===== src/rtl/cpu_pkg.sv =====
// Shared definitions for the plotter CPU: widths, opcodes, instruction
// field positions and the control FSM state encoding.
package cpu_pkg;

    localparam int PC_WIDTH        = 10;
    localparam int DATA_ADDR_WIDTH = 8;
    localparam int WORD_WIDTH      = 16;
    localparam int ACCEL_ID_WIDTH  = 4;
    localparam int REG_ADDR_WIDTH  = 4;
    localparam int NUM_REGS        = 16;

    // Instruction field bit positions
    localparam int OP_MSB = 15;
    localparam int OP_LSB = 12;
    localparam int RD_MSB = 11;
    localparam int RD_LSB = 8;
    localparam int RS_MSB = 7;
    localparam int RS_LSB = 4;
    localparam int ID_MSB = 3;
    localparam int ID_LSB = 0;

    localparam logic [3:0] OP_NOP  = 4'h0;
    localparam logic [3:0] OP_LDI  = 4'h1;
    localparam logic [3:0] OP_MOV  = 4'h2;
    localparam logic [3:0] OP_ADD  = 4'h3;
    localparam logic [3:0] OP_SUB  = 4'h4;
    localparam logic [3:0] OP_AND  = 4'h5;
    localparam logic [3:0] OP_OR   = 4'h6;
    localparam logic [3:0] OP_XOR  = 4'h7;
    localparam logic [3:0] OP_LD   = 4'h8;
    localparam logic [3:0] OP_ST   = 4'h9;
    localparam logic [3:0] OP_JMP  = 4'hA;
    localparam logic [3:0] OP_BZ   = 4'hB;
    localparam logic [3:0] OP_BNZ  = 4'hC;
    localparam logic [3:0] OP_ARD  = 4'hD;
    localparam logic [3:0] OP_AWR  = 4'hE;
    localparam logic [3:0] OP_ADDI = 4'hF;

    // HALTED is only reachable when the halt instruction is compiled in
    typedef enum logic [1:0] {
        ST_FETCH  = 2'd0,
        ST_EXEC   = 2'd1,
        ST_LOAD   = 2'd2,
        ST_HALTED = 2'd3
    } state_t;

    function automatic logic [WORD_WIDTH-1:0] sext8(input logic [7:0] v);
        return {{(WORD_WIDTH-8){v[7]}}, v};
    endfunction

endpackage


===== src/rtl/cpu_regfile.sv =====
// 16x16 general-purpose register file: one synchronous write port and two
// combinational read ports. All registers clear on reset.
module cpu_regfile
    import cpu_pkg::*;
(
    input  logic                      clk,
    input  logic                      rst,
    input  logic                      we,
    input  logic [REG_ADDR_WIDTH-1:0] waddr,
    input  logic [WORD_WIDTH-1:0]     wdata,
    input  logic [REG_ADDR_WIDTH-1:0] raddr_a,
    output logic [WORD_WIDTH-1:0]     rdata_a,
    input  logic [REG_ADDR_WIDTH-1:0] raddr_b,
    output logic [WORD_WIDTH-1:0]     rdata_b
);

    logic [WORD_WIDTH-1:0] regs [NUM_REGS];

    // Register storage with asynchronous clear
    always_ff @(posedge clk or negedge rst) begin
        if (!rst) begin
            for (int i = 0; i < NUM_REGS; i++) regs[i] <= '0;
        end else if (we) begin
            regs[waddr] <= wdata;
        end
    end

    assign rdata_a = regs[raddr_a];
    assign rdata_b = regs[raddr_b];

endmodule


===== src/rtl/cpu_core.sv =====
// Multi-cycle 16-bit load/store CPU (FETCH -> EXEC [-> LOAD]).
// The instruction ROM output is consumed directly in EXEC/LOAD; pc is held
// until the instruction retires so the ROM keeps presenting the same words.
// Optional: define CPU_HALT_EN to make op 0 with instr[0]=1 a HALT.
module cpu_core
    import cpu_pkg::*;
(
    input  logic                       clk,
    input  logic                       rst,
    output logic [PC_WIDTH-1:0]        instr_mem_addr,
    input  logic [WORD_WIDTH-1:0]      instr_mem_data_0,
    input  logic [WORD_WIDTH-1:0]      instr_mem_data_1,
    output logic [DATA_ADDR_WIDTH-1:0] data_mem_addr,
    input  logic [WORD_WIDTH-1:0]      data_mem_read_data,
    output logic                       data_mem_write_enable,
    output logic [WORD_WIDTH-1:0]      data_mem_write_data,
    output logic [ACCEL_ID_WIDTH-1:0]  accel_id,
    input  logic                       accel_can_read,
    input  logic                       accel_can_write,
    output logic                       accel_read_enable,
    input  logic [WORD_WIDTH-1:0]      accel_read_data,
    output logic                       accel_write_enable,
    output logic [WORD_WIDTH-1:0]      accel_write_data
);

    state_t                    state;
    logic [PC_WIDTH-1:0]       pc;
    logic [PC_WIDTH-1:0]       pc_p1, pc_p2, next_pc;
    logic [WORD_WIDTH-1:0]     instr, imm;
    logic [3:0]                op;
    logic [REG_ADDR_WIDTH-1:0] rd_idx, rs_idx;
    logic [ACCEL_ID_WIDTH-1:0] id;
    logic [WORD_WIDTH-1:0]     rd_val, rs_val;
    logic                      in_exec, exec_done, is_halt;
    logic                      rf_we;
    logic [WORD_WIDTH-1:0]     rf_wdata;

    assign instr   = instr_mem_data_0;
    assign imm     = instr_mem_data_1;
    assign op      = instr[OP_MSB:OP_LSB];
    assign rd_idx  = instr[RD_MSB:RD_LSB];
    assign rs_idx  = instr[RS_MSB:RS_LSB];
    assign id      = instr[ID_MSB:ID_LSB];
    assign in_exec = (state == ST_EXEC);
    assign pc_p1   = pc + PC_WIDTH'(1);
    assign pc_p2   = pc + PC_WIDTH'(2);

`ifdef CPU_HALT_EN
    assign is_halt = (op == OP_NOP) && instr[0];
`else
    assign is_halt = 1'b0;
`endif

    cpu_regfile u_regfile (
        .clk     (clk),
        .rst     (rst),
        .we      (rf_we),
        .waddr   (rd_idx),
        .wdata   (rf_wdata),
        .raddr_a (rd_idx),
        .rdata_a (rd_val),
        .raddr_b (rs_idx),
        .rdata_b (rs_val)
    );

    assign instr_mem_addr = pc;

    // Memory and accelerator strobes are decoded from the EXEC state so an
    // asynchronous reset (state -> FETCH) removes them immediately.
    assign accel_id = (in_exec && (op == OP_ARD || op == OP_AWR)) ? id : '0;
    assign accel_read_enable  = in_exec && (op == OP_ARD) && accel_can_read;
    assign accel_write_enable = in_exec && (op == OP_AWR) && accel_can_write;
    assign accel_write_data   = (in_exec && op == OP_AWR) ? rs_val : '0;

    assign data_mem_write_enable = in_exec && (op == OP_ST);
    assign data_mem_write_data   = (in_exec && op == OP_ST) ? rs_val : '0;
    assign data_mem_addr = !in_exec        ? '0 :
                           (op == OP_ST)   ? rd_val[DATA_ADDR_WIDTH-1:0] :
                           (op == OP_LD)   ? rs_val[DATA_ADDR_WIDTH-1:0] : '0;

    // Retire condition and next pc for an instruction sitting in EXEC
    always_comb begin
        exec_done = 1'b1;
        next_pc   = pc_p1;
        case (op)
            OP_LDI:  next_pc = pc_p2;
            OP_JMP:  next_pc = imm[PC_WIDTH-1:0];
            OP_BZ:   next_pc = (rs_val == '0) ? imm[PC_WIDTH-1:0] : pc_p2;
            OP_BNZ:  next_pc = (rs_val != '0) ? imm[PC_WIDTH-1:0] : pc_p2;
            OP_ARD:  exec_done = accel_can_read;
            OP_AWR:  exec_done = accel_can_write;
            default: ;
        endcase
    end

    // Register write-back: EXEC for ALU/move/immediate/accel-read, LOAD for LD
    always_comb begin
        rf_we    = 1'b0;
        rf_wdata = '0;
        if (state == ST_LOAD) begin
            rf_we    = 1'b1;
            rf_wdata = data_mem_read_data;
        end else if (in_exec) begin
            case (op)
                OP_LDI:  begin rf_we = 1'b1; rf_wdata = imm;             end
                OP_MOV:  begin rf_we = 1'b1; rf_wdata = rs_val;          end
                OP_ADD:  begin rf_we = 1'b1; rf_wdata = rd_val + rs_val; end
                OP_SUB:  begin rf_we = 1'b1; rf_wdata = rd_val - rs_val; end
                OP_AND:  begin rf_we = 1'b1; rf_wdata = rd_val & rs_val; end
                OP_OR:   begin rf_we = 1'b1; rf_wdata = rd_val | rs_val; end
                OP_XOR:  begin rf_we = 1'b1; rf_wdata = rd_val ^ rs_val; end
                OP_ADDI: begin rf_we = 1'b1; rf_wdata = rd_val + sext8(instr[7:0]); end
                OP_ARD:  begin rf_we = accel_can_read; rf_wdata = accel_read_data; end
                default: ;
            endcase
        end
    end

    // Control FSM and program counter
    always_ff @(posedge clk or negedge rst) begin
        if (!rst) begin
            state <= ST_FETCH;
            pc    <= '0;
        end else begin
            case (state)
                ST_FETCH: state <= ST_EXEC;
                ST_EXEC: begin
                    if (is_halt) begin
                        state <= ST_HALTED;
                    end else if (op == OP_LD) begin
                        state <= ST_LOAD;
                    end else if (exec_done) begin
                        state <= ST_FETCH;
                        pc    <= next_pc;
                    end
                end
                ST_LOAD: begin
                    state <= ST_FETCH;
                    pc    <= pc_p1;
                end
                ST_HALTED: state <= ST_HALTED;
                default:   state <= ST_FETCH;
            endcase
        end
    end

endmodule


===== config.mk =====
export PLATFORM = ihp-sg13g2
export DESIGN_NAME = cpu_core
export DESIGN_NICKNAME = d
export VERILOG_FILES = /design/src/rtl/cpu_pkg.sv /design/src/rtl/cpu_regfile.sv /design/src/rtl/cpu_core.sv
export SDC_FILE = /design/constraint.sdc
export NUM_CORES = 1
export LEC_CHECK = 0
export ABC_AREA = 1
export BUFFER_PORTS_ARGS = -buffer_cell sg13g2_buf_4
export CAP_MARGIN = 10
export CORE_ASPECT_RATIO = 1.5
export CORE_MARGIN = 20
export CORE_UTILIZATION = 45
export DETAILED_ROUTE_END_ITERATION = 16
export GPL_ROUTABILITY_DRIVEN = 0
export PLACE_DENSITY = 0.66
export SLEW_MARGIN = 15
export SYNTH_ARGS = -nofsm -noshare
export SYNTH_HDL_FRONTEND = slang
export SYNTH_HIERARCHICAL = 1
export SYNTH_SLANG_ARGS = --single-unit

===== constraint.sdc =====
create_clock -name clk -period 6 [get_ports clk]
set_clock_uncertainty 0.05 [all_clocks]
set_input_delay 0.6 -clock clk [delete_from_list [all_inputs] [get_ports clk]]
set_output_delay 0.6 -clock clk [all_outputs]
set_load 0.03 [all_outputs]

# ---- Word level (Yosys, flattened, before mapping)
# Index checks and enable logic that the tools add are counted.
# Widths: inputs -> output; s select.
dict set report word_totals {
  regBits 268
  in_bits 68
  output_inout_bits 57
  word_cells 97
}
dict set report op_classes {
  addsub 5
  magnitude_cmp 3
  eq_ne 21
  mux 31
  bitwise_logic 5
  n_reduce_logical 14
}
# operator n
set op_table {}
lappend op_table {{$bwmux 256} 1}
lappend op_table {{$mux 16} 9}
lappend op_table {{$pmux 16 s9} 1}
lappend op_table {{$bmux 16 s4} 2}
lappend op_table {{$demux 16 s4} 1}
lappend op_table {{$mux 10} 4}
lappend op_table {{$pmux 10 s4} 1}
lappend op_table {{$add 16x16->16} 2}
lappend op_table {{$eq 4x4->1 const B} 8}
lappend op_table {{$mux 8} 3}
lappend op_table {{$pmux 10 s2} 1}
lappend op_table {{$and 16x16->16} 1}
lappend op_table {{$eq 4x3->1 const B} 4}
lappend op_table {{$logic_not 16->1} 1}
lappend op_table {{$or 16x16->16} 1}
lappend op_table {{$reduce_bool 16->1} 1}
lappend op_table {{$sub 16x16->16} 1}
lappend op_table {{$xor 16x16->16} 1}
lappend op_table {{$add 10x1->10 const B} 1}
lappend op_table {{$add 10x2->10 const B} 1}
lappend op_table {{$ge 5x5->1 const B} 2}
lappend op_table {{$not 4->5} 2}
lappend op_table {{$eq 4x2->1 const B} 2}
lappend op_table {{$pmux 2 s4} 1}
lappend op_table {{other kinds (17)} 27}

# ---- Depth between registers and ports, before layout
# Gate-level depths: netlist (run 1).
dict set report logic_depth {
  depth_word 10
  mapped_depth 42
  ltp_nobuf 39
}

# ---- By module
# The synthesis (run 1) kept the hierarchy.
# module instances cells_per_inst area_per_inst_um2 seq_area_each_um2
set by_module_without_submodules {}
lappend by_module_without_submodules {cpu_regfile 1 2211 29972.1 12541.1}
lappend by_module_without_submodules {cpu_core 1 645 5950.3 587.9}

# ---- Least setup slack after synthesis (run 1)
# No wires, ideal clock.
dict set report synth_timing {
  path_type {input-to-reg}
  startpoint {input instr_mem_data_0[6]}
  endpoint {register u_regfile/regs[143] in the netlist's numbering}
  setup_ps 126
  arrival_time_ps 3393
  required_time_ps 5824
  slack_ps 2431
  cell_stages 42
  n_path_buf 4
  path_cell_list {buf_8 -> inv_4 -> buf_16 -> buf_8 -> nand2b_1 -> nand2_1 -> nand3_1 -> nand3_1 -> nand2_1 -> inv_2 -> nand3_1 -> nand2b_1 -> nor2_2 -> nand2_2 -> nor2_1 -> inv_1 -> nor2_1 -> inv_2 -> [... 6 more ...] -> nor2_1 -> inv_2 -> nor2_1 -> inv_2 -> nor2_2 -> inv_2 -> nand3_1 -> nand2_1 -> xnor2_1 -> inv_1 -> nand3_1 -> nand3_1 -> nand2_1 -> nand2_2 -> nand2_2 -> inv_1 -> buf_1 -> o21ai_1}
}
dict set report synth_between {
  elab_chain_cells 9
  elab_cells_between_ends 14
  cone_classes {3 x add/sub; 7 x mux; 4 x bitwise}
}
# item line
set synth_lines {}
lappend synth_lines {{from (decl)} cpu_core.sv:11} ;# input logic [WORD_WIDTH-1:0] instr_mem_data_0,
lappend synth_lines {{$not 4->5 (implied by the code) (*)} cpu_regfile.sv:29} ;# assign rdata_b = regs[raddr_b];
lappend synth_lines {{$bmux 16 s4 (*)} cpu_regfile.sv:29}
lappend synth_lines {{$mux 16 (implied by the code) (*) (2 in a row)} cpu_regfile.sv:29}
lappend synth_lines {{net rs_val[0]} cpu_core.sv:33} ;# logic [WORD_WIDTH-1:0] rd_val, rs_val;
lappend synth_lines {{$sub 16x16->16 or $add 16x16->16 (tied branches)} {cpu_core.sv:108, cpu_core.sv:107}}
lappend synth_lines {{$pmux 16 s9 (*)} cpu_core.sv:104} ;# case (op)
lappend synth_lines {{$mux 16 (*)} cpu_core.sv:103} ;# end else if (in_exec) begin
lappend synth_lines {{$mux 16 (*)} cpu_core.sv:100} ;# if (state == ST_LOAD) begin
lappend synth_lines {{net rf_wdata[15]} cpu_core.sv:36} ;# logic [WORD_WIDTH-1:0] rf_wdata;
lappend synth_lines {{$bwmux 256 (*)} cpu_regfile.sv:24} ;# regs[waddr] <= wdata;
lappend synth_lines {{to (signal, indexed assignment)} cpu_regfile.sv:24}
lappend synth_lines {{to (decl)} cpu_regfile.sv:17} ;# logic [WORD_WIDTH-1:0] regs [NUM_REGS];
# Mark *: on every way through the listed nets, which the timed path passes. The rest lies on a longest branch. The select of a mux whose other input is x is not followed.
# A chain may end at the register's enable or synchronous reset.

# ---- Worst setup path in the final report (run 1)
dict set report layout_timing {
  startpoint {input instr_mem_data_0[4]}
  endpoint {register u_regfile/regs[205] in the netlist's numbering}
}
# Same word-level chain as after synthesis.

==> out/qor.yml, run 1 <==
place:
  hpwl_um: 73100
  portBuffers: 124
  dpl_cell_area_sq_mm: 0.0361
clock_tree:
  ctsHoldBuffers: 0
  cts.sinks: 268
  cts_buffer_depth: 3
  cts-root-buf: "buf_16"
  cts_buffers: 43
  cts.clk_slew.worst_paths_ns: 0.02
  postCtsSetupRepairBufs: 0
  clock_latency_ns: 0.28
  cts_tree: "built"
  htreeDepth: 3
  cts_resized: 0
flow_run:
  maxCapViolCount: 0
routing:
  viasPerCell: 6.68
  drt_wl_total_um: 91500
  wl_per_cell_um: 29.3
  drt.antenna.violating_nets: 0
  dr.pass1.iters: 5
  vias: 20800
  drcViolationCount: 0
  drt_iter0_drc: 1682
synthesis:
  synth_ff_type: "dfrbpq_1"
  synth_nets: 2924
  avgSynthCellArea_sq_um: 12.6
  yosysSeqAreaShare: 0.365
  ys_warn_count: 4
  synth_cell_types: 34
  synth_cells: 2856
  synth_area_sq_mm: 0.0359
  ys_seq_elements: 268
grt:
  overflow: 0
  grt_pass1_vias: 19300
  antenna_found_initial: 0
  grtUsageTotal: 0.113
  grt_max_degree: 9
  grt_pass1_wl_um: 138000
setup_path:
  critPathSlowestCell: "buf_1"
  r2r_start: "u_regfile/regs[32]"
  cp.required_ns: 6.10
  endpoint_kind: "flip-flop"
  max_stage_delay_ns: 0.23
  cp_max_fo: 8
  path_class: "input pin to flip-flop"
  crit_path_start_kind: "input pin"
  worstSetupStartpoint: "instr_mem_data_0[4]"
  worstPathArrival_ns: 4.56
floorplanning:
  taps: 0
  die_x_um: 271
  rows: 90
  boundaryPins: 125
  start_util: 0.458
  die_y_um: 386
  core_sq_mm: 0.0784
  die_area_sq_mm: 0.104
power_and_ir_drop:
  pwr-share-seq: 0.509
  pwr-share-comb: 0.250
  intPower_mw: 5.29
  pwr-share-clk: 0.242
  vdd_drop_max_mv: 10.3
  fin_total_pwr_mw: 7.34
  swShare: 0.279
  p_sw_mw: 2.05
  p_per_area_mw_per_mm2: 191
  p_leak_nw: 2690
timing:
  finalHoldViolCount: 0
  fmax_mhz: 224
  period_minus_slack_ns: 4.46
  rsz0062_at_grt: "false"
  drv_fanout: 0
  slew_viol_final: 0
  finalSetupTns_ns: 0
  max_slew_margin: 0.802
  setup_viol: 0
  min_period_over_period: 0.744
  tightest_slew_ns: 0.496
worst_hold_path:
  holdCritPathClass: "flip-flop to flip-flop"
  worstHoldStart: "u_regfile/regs[178]"
cells_and_area:
  final_cell_mix: "nand2_1 (872), nand3_1 (430), buf_1 (305)"
  final_common_cell: "nand2_1"
  finalNetCount: 3183
  fill_cells: 4740
  area_growth_pct: 6.84
  antenna_cells: 0
  drive_above_1_share: 0.0747
  finalInstanceArea_sq_mm: 0.0384
status:
  status: "finished, final reports clean"
logic make-up after synthesis:
| group | share of synthesized area |
|---|---|
| muxes | 0.00202 |
| AOI/OAI and AO/OA | 0.111 |
| buffers and inverters | 0.152 |
| xor gates and xnor gates | 0.00485 |
| and+or+nand+nor | 0.365 |
| DFF | 0.365 |
per-layer routing:
layer | vias to the layer above | GRT usage | wire (um)
Metal4 | 22 | 0.00707 | 7980
Metal2 | 9818 | 0.291 | 44400
Metal5 | - | 0 | 166
Metal1 | 9887 | - | -
Metal3 | 1107 | 0.168 | 39000
critical path, delay by kind of cell:
family | cells | cell delay (ns)
buffers and inverters | 15 | 1.87
AOI/OAI and AO/OA | 3 | 0.29
and+or+nand+nor | 22 | 1.78
final timing paths:
path,end,slack (ns),cells after the start
setup / recovery,u_regfile/regs[205],1.54,40
hold / removal,u_regfile/regs[178],0.23,2
setup reg to reg,u_regfile/regs[205],2.35,35
hold reg to reg,u_regfile/regs[178],0.23,2
max in group asynchronous,u_regfile/regs[181],3.95,7
min in group asynchronous,u_regfile/regs[249],0.48,1
registers in the layout, summed over array words and instances, names as in the netlist:
name,flops
u_regfile/regs,256
instr_mem_addr,10
state,2
synth_stat cells (3+ instances only):
cell type    n  area (sq um)
a21o_1      11           140
a21oi_1     90           816
a221oi_1     4          58.1
a22oi_1     25           271
and3_1       4          50.8
buf_1       40           290
buf_16      19           862
buf_2       50           454
buf_4       35           508
buf_8       71          1670
dfrbpq_1   268         13100
inv_1      275          1500
inv_2       18           131
inv_4        3          32.7
mux2_1       4          72.6
nand2_1    872          6330
nand2_2     24           261
nand2b_1    53           481
nand3_1    430          3900
nand3b_1    18           229
nand4_1     12           131
nor2_1     175          1270
nor2_2      10           109
nor2b_1     19           172
nor3_1       6          54.4
nor4_1       4          43.5
o21ai_1    297          2690
xnor2_1      7           102
xor2_1       5          72.6
per-stage QoR:
step           hold WS [ns]  utilization  setup WS (ns)  std cells
2_1_floorplan         0.216            -           2.43       2856
3_3_place_gp          0.229        0.461           1.43       3070
3_5_place_dp          0.231        0.461           1.34       3070
4_1_cts               0.239        0.490           1.69       3120
5_1_grt               0.248        0.490           1.11       3120
6_report              0.233        0.490           1.54       3120
final cells by class:
class | count | area (sq um) | area share
inverter | 296 | 1660 | 0.0433
clock buffer | 49 | 2220 | 0.0579
multi-input combinational | 2077 | 17300 | 0.452
sequential | 268 | 13100 | 0.342
timing repair buffer | 429 | 4010 | 0.105
clock inverter | 1 | 10.9 | 0.000284
power groups by stage:
| stage | Combinational [mW] | Clock (mW) | Sequential [mW] |
|---|---|---|---|
| after floorplan | 1.34 | 0 | 3.66 |
| after global placement | 1.75 | 0 | 3.74 |
| after detailed placement | 1.80 | 0 | 3.75 |
| after CTS | 1.81 | 1.77 | 3.73 |
| after global routing | 2.05 | 1.84 | 3.79 |
| final | 1.83 | 1.77 | 3.73 |
Note: power is estimated with default switching activity, not from simulation.
==> run 2, diff against run 1 <==
PLACE_DENSITY = 0.68   (was 0.66)
clock period = 3.7 ns   (was 6 ns; I/O delays follow)
==> out/qor.yml, run 2 (synthesis gave the netlist of run 1 again) <==
cells_and_area:
  area_growth_pct: 8.51
  drive_above_1_share: 0.0886  # +0.0139
  largest-register: "u_regfile/regs"
  finalNetCount: 3234  # +1.6%
  largest_reg_flops: 256  # unchanged
  final_cell_mix: "nand2_1 (871), nand3_1 (430), buf_1 (314)"
  final_core_util: 0.497  # +0.00762
  antenna_cells: 0  # unchanged
  final_common_cell: "nand2_1"
clock_tree:
  htreeDepth: 3  # unchanged
  cts_buffers: 43  # unchanged
  cts-root-buf: "buf_16"
  cts.clk_slew.worst_paths_ns: 0.02  # about the same
  cts.sinks: 268  # unchanged
  cts_buffer_depth: 3  # unchanged
  clock_latency_ns: 0.28  # about the same
  cts_tree: "built"
power_and_ir_drop:
  p_per_area_mw_per_mm2: 308  # +61%
  p_leak_nw: 2650  # -1.4%
  vdd_drop_max_mv: 8.47  # -18%
setup_path:
  path_class: "input pin to flip-flop"
  worstPathArrival_ns: 3.53  # -1.03 ns
  critPathCapture: "u_regfile/regs[255]"
  endpoint_kind: "flip-flop"
  critical_path.most_common_cell: "nand3_1"
  reg2reg_to: "u_regfile/regs[255]"
  cp.required_ns: 3.79  # -2.31 ns
  r2r_setup_slack_ns: 0.46  # -1.89 ns
  critPathSlowestCell: "nand2b_2"
  worstSetupStartpoint: "instr_mem_data_0[6]"
  cp_max_fo: 8  # unchanged
  reg2regPathDepth: 39  # +11%
  r2r_start: "u_regfile/regs[64]"
  max_stage_delay_ns: 0.14  # -0.09 ns
  crit_path_start_kind: "input pin"
routing:
  top_layer_used: "Metal5"
  dr.pass1.iters: 5  # unchanged
  wl_metal3_um: 37900  # -2.7%
  drt_wl_total_um: 92400  # +0.93%
  wl_metal2_um: 45200  # +2.0%
  wl_metal4_um: 9080  # +14%
  drt_iter0_drc: 1469  # -13%
  vias: 21000  # +0.76%
  wl_per_cell_um: 29.1  # -0.69%
  viasPerCell: 6.62  # -0.86%
  drt.antenna.violating_nets: 0  # unchanged
  drcViolationCount: 0  # unchanged
timing:
  period_minus_slack_ns: 3.43
  tightest_slew_ns: 0.386  # -0.109 ns
  rsz0062_at_grt: "false"
  fmax_mhz: 291
  max_slew_margin: 0.846  # +0.0435
  min_period_over_period: 0.928
  drv_fanout: 0  # unchanged
  setup_viol: 0  # unchanged
  finalHoldViolCount: 0  # unchanged
  slew_viol_final: 0  # unchanged
  whs_ns: 0.238  # +0.00446 ns
  finalSetupTns_ns: 0  # unchanged
place:
  hpwl_um: 74200  # +1.5%
  portBuffers: 124  # unchanged
grt:
  overflow: 0  # unchanged
  antenna_found_initial: 0  # unchanged
  grt_max_degree: 9  # unchanged
  grt_pass1_vias: 19400  # +0.24%
  grt_pass1_wl_um: 140000  # +1.1%
  grtUsageTotal: 0.115  # +0.00138
floorplanning:
  start_util: 0.458  # unchanged
  die_y_um: 386  # unchanged
  boundaryPins: 125  # unchanged
  die_area_sq_mm: 0.104  # unchanged
  die_x_um: 271  # unchanged
  rows: 90  # unchanged
  core_sq_mm: 0.0784  # unchanged
  taps: 0  # unchanged
status:
  status: "finished, final reports clean"
flow_run:
  maxCapViolCount: 0  # unchanged
worst_hold_path:
  holdCritPathClass: "flip-flop to flip-flop"
## run 2: worst min path at each step
| stage | slack, ns | end | start | cells after the start |
|---|---|---|---|---|
| after global placement | 0.23 | u_regfile/regs[156] | u_regfile/regs[156] | 2 |
| final | 0.24 | u_regfile/regs[196] | u_regfile/regs[196] | 2 |
| after detailed placement | 0.23 | u_regfile/regs[87] | u_regfile/regs[87] | 2 |
| after CTS | 0.24 | u_regfile/regs[87] | u_regfile/regs[87] | 2 |
| after floorplan | 0.22 | u_regfile/regs[146] | u_regfile/regs[146] | 2 |
| after global routing | 0.25 | u_regfile/regs[250] | u_regfile/regs[250] | 2 |
## run 2: power by group
| group | total, mW | internal, mW | switching [mW] |
|---|---|---|---|
| combinational | 3.05 | 1.15 | 1.91 |
| sequential | 6.07 | 5.56 | 0.512 |
| clock | 2.88 | 1.93 | 0.950 |
| total | 12.0 | 8.63 | 3.37 |
## run 2: routing by layer
| metal | GRT usage | up-vias |
|---|---|---|
| Metal4 | 0.00666 | 14 |
| Metal1 | - | 9992 |
| Metal3 | 0.163 | 1182 |
| Metal2 | 0.304 | 9804 |
| Metal5 | 0 | - |
## run 2: final cells by class
type | count | area (sq um)
Fill cell | 4749 | 39400
Multi-Input combinational cell | 2077 | 17400
Sequential cell | 268 | 13100
Timing Repair Buffer | 480 | 4590
Clock buffer | 49 | 2220
Inverter | 296 | 1670
Clock inverter | 1 | 10.9
## run 2: per-stage QoR
stage          power, mW  area (sq um)  worst slack [ns]  instances
4_1_cts             12.0         38900             0.177       3169
3_3_place_gp        8.97         36700            0.0710       3118
6_report            12.0         39000             0.267       3171
3_5_place_dp        9.08         36700           -0.0953       3119
5_1_grt             12.6         39000           0.00484       3171
2_1_floorplan       8.12         35900             0.361       2856
## run 2: worst max-delay path: cells and delay by family
kind | cells | cell delay (ns)
AOI/OAI and AO/OA | 1 | 0.06
xor gates and xnor gates | 1 | 0.14
buffers and inverters | 14 | 1.02
and+or+nand+nor | 26 | 1.90
## run 2: repair_timing
| action | in CTS | in global routing |
|---|---|---|
| setup endpoints to repair | 0 | 79 |
| resized for setup | 0 | 9 |
| setup buffers | 0 | 2 |
| hold buffers | 0 | 0 |
